`src/rtl/byte_mem_ctrl.sv`:
```
// Multi-cycle word load/store controller over a byte-wide memory array.
// Each accepted word is moved as four big-endian byte accesses, then a one-cycle response.
module byte_mem_ctrl #(
  parameter int ADDR_W = 5
) (
  input  logic              clk,
  input  logic              reset,
  input  logic              req_valid,
  output logic              req_ready,
  input  logic              req_write,
  input  logic [ADDR_W-1:0] req_addr,
  input  logic [31:0]       req_wdata,
  output logic              resp_valid,
  output logic [31:0]       resp_rdata,
  output logic              busy,
  input  logic [ADDR_W-1:0] dbg_addr,
  output logic [7:0]        dbg_data
);

  // Handshake: a request is accepted on a rising edge where req_valid && req_ready;
  // req_ready is low from the accept until the response cycle has ended, and
  // resp_valid is a single-cycle pulse with no back-pressure.

  localparam int DEPTH = 1 << ADDR_W;

  typedef enum logic [1:0] {
    IDLE = 2'd0,
    XFER = 2'd1,
    RESP = 2'd2
  } state_t;

  state_t              state_q;
  logic [1:0]          cnt_q;
  logic                write_q;
  logic [ADDR_W-1:0]   addr_q;
  logic [31:0]         wdata_q;
  logic [23:0]         shift_q;
  logic                req_ready_q;
  logic                resp_valid_q;
  logic                busy_q;
  logic [31:0]         resp_rdata_q;
  logic [7:0]          mem_q [DEPTH];

  logic [ADDR_W-1:0]   byte_addr_d;
  logic [7:0]          wbyte_d;
  logic [7:0]          rbyte_d;

  assign byte_addr_d = addr_q + ADDR_W'(cnt_q);
  assign rbyte_d     = mem_q[byte_addr_d];

  // Byte 0 of the word is the most significant one (big-endian).
  always_comb begin
    wbyte_d = wdata_q[31:24];
    case (cnt_q)
      2'd0: wbyte_d = wdata_q[31:24];
      2'd1: wbyte_d = wdata_q[23:16];
      2'd2: wbyte_d = wdata_q[15:8];
      2'd3: wbyte_d = wdata_q[7:0];
      default: wbyte_d = wdata_q[31:24];
    endcase
  end

  always_ff @(posedge clk) begin
    if (reset) begin
      state_q      <= IDLE;
      cnt_q        <= 2'd0;
      write_q      <= 1'b0;
      addr_q       <= '0;
      wdata_q      <= 32'h0;
      shift_q      <= 24'h0;
      req_ready_q  <= 1'b1;
      resp_valid_q <= 1'b0;
      busy_q       <= 1'b0;
      resp_rdata_q <= 32'h0;
    end else begin
      case (state_q)
        IDLE: begin
          if (req_valid) begin
            write_q     <= req_write;
            addr_q      <= req_addr;
            wdata_q     <= req_wdata;
            cnt_q       <= 2'd0;
            state_q     <= XFER;
            req_ready_q <= 1'b0;
            busy_q      <= 1'b1;
          end
        end
        XFER: begin
          if (!write_q) shift_q <= {shift_q[15:0], rbyte_d};
          cnt_q <= cnt_q + 2'd1;
          if (cnt_q == 2'd3) begin
            state_q      <= RESP;
            resp_valid_q <= 1'b1;
            if (!write_q) resp_rdata_q <= {shift_q, rbyte_d};
          end
        end
        RESP: begin
          resp_valid_q <= 1'b0;
          req_ready_q  <= 1'b1;
          busy_q       <= 1'b0;
          state_q      <= IDLE;
        end
        default: state_q <= IDLE;
      endcase
    end
  end

  // Memory is never cleared; a reset arriving mid-store suppresses only the byte of that cycle.
  always_ff @(posedge clk) begin
    if (!reset && state_q == XFER && write_q) mem_q[byte_addr_d] <= wbyte_d;
  end

  assign req_ready  = req_ready_q;
  assign resp_valid = resp_valid_q;
  assign resp_rdata = resp_rdata_q;
  assign busy       = busy_q;
  assign dbg_data   = mem_q[dbg_addr];

endmodule

```
`config.mk`:
```
export PLATFORM = ihp-sg13g2
export DESIGN_NAME = byte_mem_ctrl
export DESIGN_NICKNAME = d
export VERILOG_FILES = /design/src/rtl/byte_mem_ctrl.sv
export SDC_FILE = /design/constraint.sdc
export NUM_CORES = 1
export LEC_CHECK = 0
export ABC_CLOCK_PERIOD_IN_PS = 1800
export BUFFER_PORTS_ARGS = -buffer_cell sg13g2_buf_2
export CAP_MARGIN = 30
export CELL_PAD_IN_SITES_DETAIL_PLACEMENT = 0
export CELL_PAD_IN_SITES_GLOBAL_PLACEMENT = 1
export CORE_MARGIN = 20
export CORE_UTILIZATION = 30
export DETAILED_ROUTE_END_ITERATION = 8
export HOLD_SLACK_MARGIN = 0.08
export MAX_ROUTING_LAYER = Metal4
export PLACE_DENSITY_LB_ADDON = 0.1
export SLEW_MARGIN = 20
export SYNTH_ARGS = -nofsm -noshare
export SYNTH_HDL_FRONTEND = slang
export SYNTH_SLANG_ARGS = --single-unit
```
`constraint.sdc`:
```
create_clock -name clk -period 1.8 [get_ports clk]
set_input_delay 0.09 -clock clk [delete_from_list [all_inputs] [get_ports clk]]
set_output_delay 0.09 -clock clk [all_outputs]
set_load 0.02 [all_outputs]
```
Yosys cells after proc, flatten, opt, wreduce, memory -nomap -nowiden. Memory sizes are Yosys's and may differ from the RTL's. Cells that the tools add are included. Widths: inputs -> output; s select.

Register bits: 101. RAM bits: 256. Input bits: 46. Output and inout bits: 43. Logic and storage cells: 50. Memories: 1.

Memories: mem_q (words 32, bits a word 8, read ports 2, clocked after memory_dff 0, write ports 1, RTL line 42) `logic [7:0] mem_q [DEPTH];`.

$add $sub $neg: 2. Equality and inequality tests: 7. Multiplexer cells: 14. Bitwise logic cells: 1. Reductions and logical operators: 15.

Operator list (count): $pmux 8 s4 (1); $reduce_and 2->1 (6); $pmux 2 s2 (2); $eq 2x2->1 const B (3); $mux 2 (3); $pmux 1 s2 (3); $reduce_bool 2->1 (3); $add 5x2->5 (1); $mux 1 (5); $eq 2x1->1 const B (2); $logic_not 2->1 (2); $ne 2x2->1 const B (2); $reduce_and 3->1 (1); $add 2x1->2 const B (1); $logic_and 1x1->1 (2); $logic_not 1->1 (1); $not 1->1 (1).

Logic depth before layout (Yosys ltp). Gate-level depths: netlist of run 1.

Word-level depth: 5. Mapped depth: 12. Depth with buffers taken out: 7.

Least setup slack after synthesis of run 1. Ideal clock, no wire load.

Path kind: register -> register. Start point: register addr_q[1]. End point: register resp_rdata_q[6], in the netlist resp_rdata[6]. Setup time: 0.120 ns. Data arrival time: 1.308 ns. Required time: 1.680 ns. Slack: 0.372 ns. Stages on the path, launching flop included: 11. Buffers on the path: 3. Clock period less this slack: 1.428 ns. Cells stage by stage: dfrbpq_1 buf_16 xor2_1 buf_4 buf_16 mux4_1 mux2_1 a22oi_1 nand4_1 nor3_2 nor2_1.

Cells in the longest elaborated chain, start to end: 2.

RTL lines: start: declaration (RTL line 35) `logic [ADDR_W-1:0] addr_q;`; start signal: assignment (RTL line 80) `addr_q <= req_addr;`; $add 5x2->5 (RTL line 48) `assign byte_addr_d = addr_q + ADDR_W'(cnt_q);`; $mem_v2 32x8; end signal: assignment (RTL line 94) `if (!write_q) resp_rdata_q <= {shift_q, rbyte_d};`; end: declaration (RTL line 41) `logic [31:0] resp_rdata_q;`.

No other way between the ends. A chain may end at the register's enable or synchronous reset.

Worst setup path after layout of run 1.
Start point: register cnt_q[0]. End point: register shift_q[1].

Cells in the longest elaborated chain, start to end: 2.

RTL lines: start: declaration (RTL line 33) `logic [1:0] cnt_q;`; start signal: assignment (RTL line 90) `cnt_q <= cnt_q + 2'd1;`; $add 5x2->5 (RTL line 48); $mem_v2 32x8; end signal: assignment (RTL line 89) `if (!write_q) shift_q <= {shift_q[15:0], rbyte_d};`; end: declaration (RTL line 37) `logic [23:0] shift_q;`.

No other way between the ends.

==> results of run 1 <==
cell families after synthesis:
logic type / synth area share [%]
AOI/OAI and AO/OA: 7.25
buffers and inverters: 7.56
DFF: 47.6
xor gates and xnor gates: 0.158
other: 0.0198
muxes: 24.2
and+or+nand+nor: 13.2
metal layers:
metal   up-vias  GRT usage (%)  share of wire (%)  wire (microns)
Metal4        0          0.153                2.1            2050
Metal3      275           14.7                 47           47400
Metal1     7976              -                  -               -
Metal5        -              -                  0               0
Metal2     7148           19.3                 51           50500
sequential cells by signal, indices dropped and copies added, names as in the netlist:
register and count:
addr_q 5, busy 1, cnt_q 2, mem_q 256, req_ready 1, resp_rdata 32
resp_valid 1, shift_q 24, state_q 2, wdata_q 32, write_q 1
critical path: stages (launching register included):
cell      delay, ns
dfrbpq_2       0.21
a22oi_1        0.19
buf_2          0.14
buf_1          0.07
o21ai_1        0.08
a21oi_2        0.11
buf_8          0.10
buf_16         0.07
buf_1          0.07
nand4_1        0.25
o21ai_1        0.11
nor4_2         0.06
buf_2          0.12
a21oi_2        0.08
power by group through the flow:
stage | sequential (mW) | combinational [mW] | clock, mW
2_1_floorplan | 11.0 | 1.10 | 0
3_3_place_gp | 11.0 | 1.74 | 0
3_5_place_dp | 11.0 | 1.74 | 0
4_1_cts | 10.9 | 1.84 | 7.26
5_1_grt | 11.0 | 2.04 | 7.56
6_report | 10.9 | 1.88 | 7.16
cell type report:
cell class / count / area (sq um) / area share [%]
inverter: 27 / 151 / 0.330
tie: 357 / 2590 / 5.69
sequential: 357 / 17500 / 38.4
multi-input combinational: 1244 / 16500 / 36.3
timing repair buffer: 502 / 6180 / 13.6
clock buffer: 58 / 2610 / 5.73
repair_timing:
action | 4_1_cts | 5_1_grt
pin swaps | 20 | 25
endpoints found under the hold margin | 43 | 0
setup buffers | 6 | 15
resized for setup | 41 | 28
hold buffers | 40 | 0
endpoints found under the setup margin | 85 | 43
how the worst max path moves through the flow:
stage | startpoint | endpoint | slack, ns | depth (start not counted)
final | cnt_q[0] | shift_q[1] | 0.01 | 13
after global routing | cnt_q[1] | shift_q[1] | -0.11 | 13
after CTS | addr_q[1] | resp_rdata[1] | -0.02 | 13
after detailed placement | addr_q[1] | resp_rdata[2] | -0.35 | 13
after global placement | cnt_q[0] | resp_rdata[4] | -0.1 | 12
after floorplan | addr_q[1] | resp_rdata[6] | 0.37 | 10
placed cells by master (no fill, tap or decap), types with 7 or more instances in the layout:
cell type / Yosys / routed
nand3_1: 55 / 55
buf_4: 54 / 31
a221oi_1: 17 / 17
a22oi_1: 38 / 38
buf_16: 8 / 66
nand2b_1: 29 / 29
buf_2: 66 / 166
buf_8: 17 / 81
a21oi_1: 116 / 111
mux2_1: 298 / 295
nor3_1: 18 / 15
dlygate4sd3_1: 0 / 40
nand3b_1: 7 / 7
nand4_1: 36 / 36
nor2_1: 102 / 101
buf_1: 66 / 176
inv_1: 25 / 25
tiehi: 1 / 357
o21ai_1: 89 / 89
nor3_2: 7 / 10
a21o_1: 8 / 7
nand2_1: 280 / 278
or4_1: 9 / 9
dfrbpq_1: 357 / 353
mux4_1: 91 / 91
stage by stage:
stage | utilization [%] | cells | total power [mW]
5_1_grt | 37.9 | 2545 | 20.6
3_3_place_gp | 34.7 | 2427 | 12.8
2_1_floorplan | - | 2196 | 12.1
6_report | 37.9 | 2545 | 20.0
4_1_cts | 37.7 | 2532 | 20.0
3_5_place_dp | 34.7 | 2429 | 12.8
==> flow_summary.toml, run 1 <==
[routing]
vias = 15400
firstDrtPassIters = 5
routedWlPerCell_microns = 39.3
first_iter_violations = 710
totalWireLength_microns = 99900
antenna_left = 0
drc = 0
viasPerCell = 6.05

[worst_hold_path]
min-delay-start = "resp_rdata[13]"
hold_path_end = "resp_rdata[13]"
hp-class = "reg -> reg"
min_path_cells = 2

[worst_setup_path]
critical_path_class = "reg -> reg"
crit_path_start_kind = "register"
critPathRequiredTime_ns = 1.96
r2r-start = "cnt_q[0]"
crit_path_end_kind = "register"
crit_path_max_fanout = 5
reg2reg_slack_ns = 0.01
timing.rr.end = "shift_q[1]"
worstPathArrival_ns = 1.95
worstRegToRegCells = 13

[pwr]
pwr-share-seq_pct = 54.8
power.internal_mw = 16.4
power.share.combinational_pct = 9.4
clkPwrFrac_pct = 35.8
cellLeakagePower_nw = 4940
switching_share_pct = 17.8
net-switching-power_mw = 3.55
power.density_nw_per_um2 = 438
vdd_drop_max_mv = 9.55

[finish]
final_layout_size_suffix_gt1_share_pct = 15.2
area_growth_pct = 24.1
fillers = 7484
antenna_cells = 0
fin_nets = 2589
stdcell_area_sq_um = 45600

[synth]
syn_area_sq_um = 36700
yosysMostFrequentCell = "dfrbpq_1"
synth_area_leaders = "dfrbpq_1, mux2_1, mux4_1"
ys.flop_type = "dfrbpq_1"
avgSynthCellArea_sq_um = 20.0
synthCells = 1840
synth_top_cell_by_area = "dfrbpq_1"
ys_ff_latch = 357
synth_commonest_cells = "dfrbpq_1, mux2_1, nand2_1, a21oi_1, nor2_1"
yosys.area.top_type_share_pct = 47.6
yosysWarnings = 1
ys_seq_area_share_pct = 47.6
ys_types = 40

[cts]
clkLatencyLatePin_ns = 0.29
clk_path_buf_depth = 3
cts_tree = "done"
numCtsBuffers = 54
cts.sinks = 357
clkTransAtPathRegs_ns = 0.03
cts-root-buf = "buf_16"
cts_htree_levels = 3

[floorplanning]
start_util_pct = 30.6
n_tap_cell = 0
die-area_sq_um = 152000
die_h_microns = 390
core_sq_um = 120000
rows = 91
dieWidth_microns = 390
ios = 89

[grt]
grt_pass1_vias = 16600
grt_usage_pct = 11.6
gr-total-overflow = 0
antenna_found_initial = 0
grt_start_max_net_pins = 9
grt_pass1_wl_microns = 142000

[timing]
fmax_mhz = 560
finalSetupViolCount = 0
layout_setup_ws_ns = 0.0141
clock_skew_ns = 0.00988
setup_tns_ns = 0
worst_pin_slew_ns = 0.340
whs_ns = 0.294
slew_viol_final = 0
final.period_utilization_pct = 99.2
drv_fanout = 0
max_slew_margin_pct = 86.4
min_period_ns = 1.79
hold_violations = 0
grt_setup_unrepaired = "true"

[place]
placed_area_sq_um = 41700
routabilityCongestion = 0.602
dpl.hpwl_microns = 77500
place_ws_ns = -0.349
io_buffers = 88

[status]
status = "completed"

[job]
cap_violations = 0
No activity file was read; power rests on OpenSTA's default activity.
==> run 2, diff against run 1 <==
--- a/config.mk
+++ b/config.mk
@@ -8,14 +8,11 @@
 export ABC_CLOCK_PERIOD_IN_PS = 1800
 export BUFFER_PORTS_ARGS = -buffer_cell sg13g2_buf_2
 export CAP_MARGIN = 30
-export CELL_PAD_IN_SITES_DETAIL_PLACEMENT = 0
-export CELL_PAD_IN_SITES_GLOBAL_PLACEMENT = 1
 export CORE_MARGIN = 20
 export CORE_UTILIZATION = 30
 export DETAILED_ROUTE_END_ITERATION = 8
 export HOLD_SLACK_MARGIN = 0.08
 export MAX_ROUTING_LAYER = Metal4
-export PLACE_DENSITY_LB_ADDON = 0.1
 export SLEW_MARGIN = 20
 export SYNTH_ARGS = -nofsm -noshare
 export SYNTH_HDL_FRONTEND = slang
==> constraint.sdc (replaced) <==
create_clock -name clk -period 1.8 [get_ports clk]
set_input_delay 0.09 -clock clk [delete_from_list [all_inputs] [get_ports clk]]
set_output_delay 0.09 -clock clk [all_outputs]
set_load 0.005 [all_outputs]
==> run 2 against run 1 <==
Non-clock buffer count down 18. Via count rose by 4.0%. Register-to-register slack improved by 0.05 ns. Critical path depth decreased by 2. Final cell count down 0.71%. Design area is 2.9% lower. Critical path type unchanged. Largest cell class unchanged. Largest power group unchanged.
==> flow_summary.toml, run 2 (synthesis results as in run 1) <==
[floorplanning]
core_sq_um = 120000
die-area_sq_um = 152000
ios = 89
dieWidth_microns = 390
n_tap_cell = 0
die_h_microns = 390
start_util_pct = 30.6
rows = 91

[routing]
antenna_left = 0
totalWireLength_microns = 86900
firstDrtPassIters = 5
first_iter_violations = 1104
viasPerCell = 6.34
vias = 16000
routedWlPerCell_microns = 34.4
drc = 0

[cts]
numCtsBuffers = 54
cts-root-buf = "buf_16"
cts_tree = "done"
cts.sinks = 357
clkTransAtPathRegs_ns = 0.03
clkLatencyLatePin_ns = 0.29
clk_path_buf_depth = 3
cts_htree_levels = 3

[timing]
layout_setup_ws_ns = 0.0642
max_slew_margin_pct = 83.6
whs_ns = 0.297
finalSetupViolCount = 0
grt_setup_unrepaired = "true"
fmax_mhz = 576
final.period_utilization_pct = 96.4
min_period_ns = 1.74
drv_fanout = 0
setup_tns_ns = 0
worst_pin_slew_ns = 0.412
slew_viol_final = 0
hold_violations = 0
clock_skew_ns = 0.0123

[grt]
grt_pass1_vias = 16300
gr-total-overflow = 0
grt_pass1_wl_microns = 128000
grt_usage_pct = 10.0
antenna_found_initial = 0
grt_start_max_net_pins = 9

[finish]
final_util_pct = 36.8
final_common_cell = "tiehi"
seq_area_sq_um = 17500
antenna_cells = 0
top_register = "mem_q"
layout_common_cells = "tiehi, dfrbpq_1, mux2_1"
largest_register_ffs = 256
area_growth_pct = 20.5
final_layout_size_suffix_gt1_share_pct = 12.4
fin_nets = 2571
multiInputGateArea_sq_um = 16500
fillers = 7328

[worst_setup_path]
crit_path_end_kind = "register"
crit_path_max_fanout = 8
crit_slowest_cell = "o21ai_1"
crit_path_start_kind = "register"
critical_path_class = "reg -> reg"
path_cells = "buf_8, and2_1, buf_8, buf_1, a22oi_1, a21oi_1, o21ai_1, nand4_1, buf_1, nor3_2, nor2_1"
worstRegToRegCells = 11
r2r-start = "cnt_q[0]"
worstPathArrival_ns = 1.90
reg2reg_slack_ns = 0.06
critPathRequiredTime_ns = 1.97
cp_slowest_stage_delay_ns = 0.25
timing.rr.end = "resp_rdata[4]"

[job]
cap_violations = 0

[place]
routabilityCongestion = 0.625
place_ws_ns = -0.259
dpl.hpwl_microns = 67700
io_buffers = 88

[pwr]
power.density_nw_per_um2 = 445
vdd_drop_max_mv = 15.5
cellLeakagePower_nw = 5030

[status]
status = "completed"

[worst_hold_path]
hp-class = "reg -> reg"
hold_path_end = "req_ready"
min-delay-start = "req_ready"
min_path_cells = 2
[run 2: cell count changes in the layout (fill, tap and decap cells not counted), moves of 2 or more]
cell / previous run / this run
nand2_2: 4 / 2
buf_2: 166 / 163
buf_8: 81 / 37
buf_4: 31 / 23
buf_16: 66 / 57
mux2_1: 295 / 297
a21oi_2: 6 / 2
nor4_2: 4 / 2
nand2_1: 278 / 280
a21oi_1: 111 / 115
nor4_1: 3 / 5
buf_1: 176 / 222
mux2_2: 4 / 2
[run 2: worst max path at each step]
stage,from,end,slack (ns)
after floorplan,addr_q[1],resp_rdata[6],0.37
after global placement,addr_q[1],mem_q[13][2],-0.24
after detailed placement,addr_q[1],mem_q[13][0],-0.26
after CTS,cnt_q[0],shift_q[3],0.01
after global routing,cnt_q[0],shift_q[0],-0.02
final,cnt_q[0],resp_rdata[4],0.06
[run 2: final cells by class]
type | count | area share [%]
sequential | 357 | 39.5
multi-input combinational | 1244 | 37.2
timing repair buffer | 484 | 11.1
clock buffer | 58 | 5.90
tie | 357 | 5.86
inverter | 27 | 0.340
[run 2: metal layers]
layer / vias up / GRT usage [%] / wire length, microns
Metal1: 7939 / - / -
Metal2: 7523 / 17.5 / 44000
Metal3: 557 / 11.9 / 39000
Metal4: 0 / 0.288 / 3910
Metal5: - / - / 0
[run 2: worst max-delay path: cells and delay by family, from the launching register on]
family / cells / cell delay (ns)
buffers and inverters: 4 / 0.51
flip-flops: 1 / 0.20
AND/OR/NAND/NOR: 4 / 0.44
AO/OA/AOI/OAI: 3 / 0.47
[run 2: repair_timing]
action | in CTS | in global routing
hold buffers | 40 | 0
pin swaps | 12 | 16
endpoints found under the setup margin | 153 | 152
hold endpoints to repair | 42 | 0
resized for setup | 11 | 33
setup buffers | 10 | 21
[run 2: where the power goes]
part           switching (mW)  internal (mW)
clock                    2.43           4.64
combinational           0.882          0.755
sequential             0.0773           10.9
total                    3.39           16.3
[run 2: per-stage QoR]
| stage | area, sq um | power (mW) | std cells |
|---|---|---|---|
| floorplan | 39300 | 12.1 | 2196 |
| global placement | 40500 | 12.5 | 2398 |
| detailed placement | 40500 | 12.5 | 2398 |
| CTS | 43900 | 19.6 | 2506 |
| global route | 44300 | 20.1 | 2527 |
| finish | 44300 | 19.7 | 2527 |
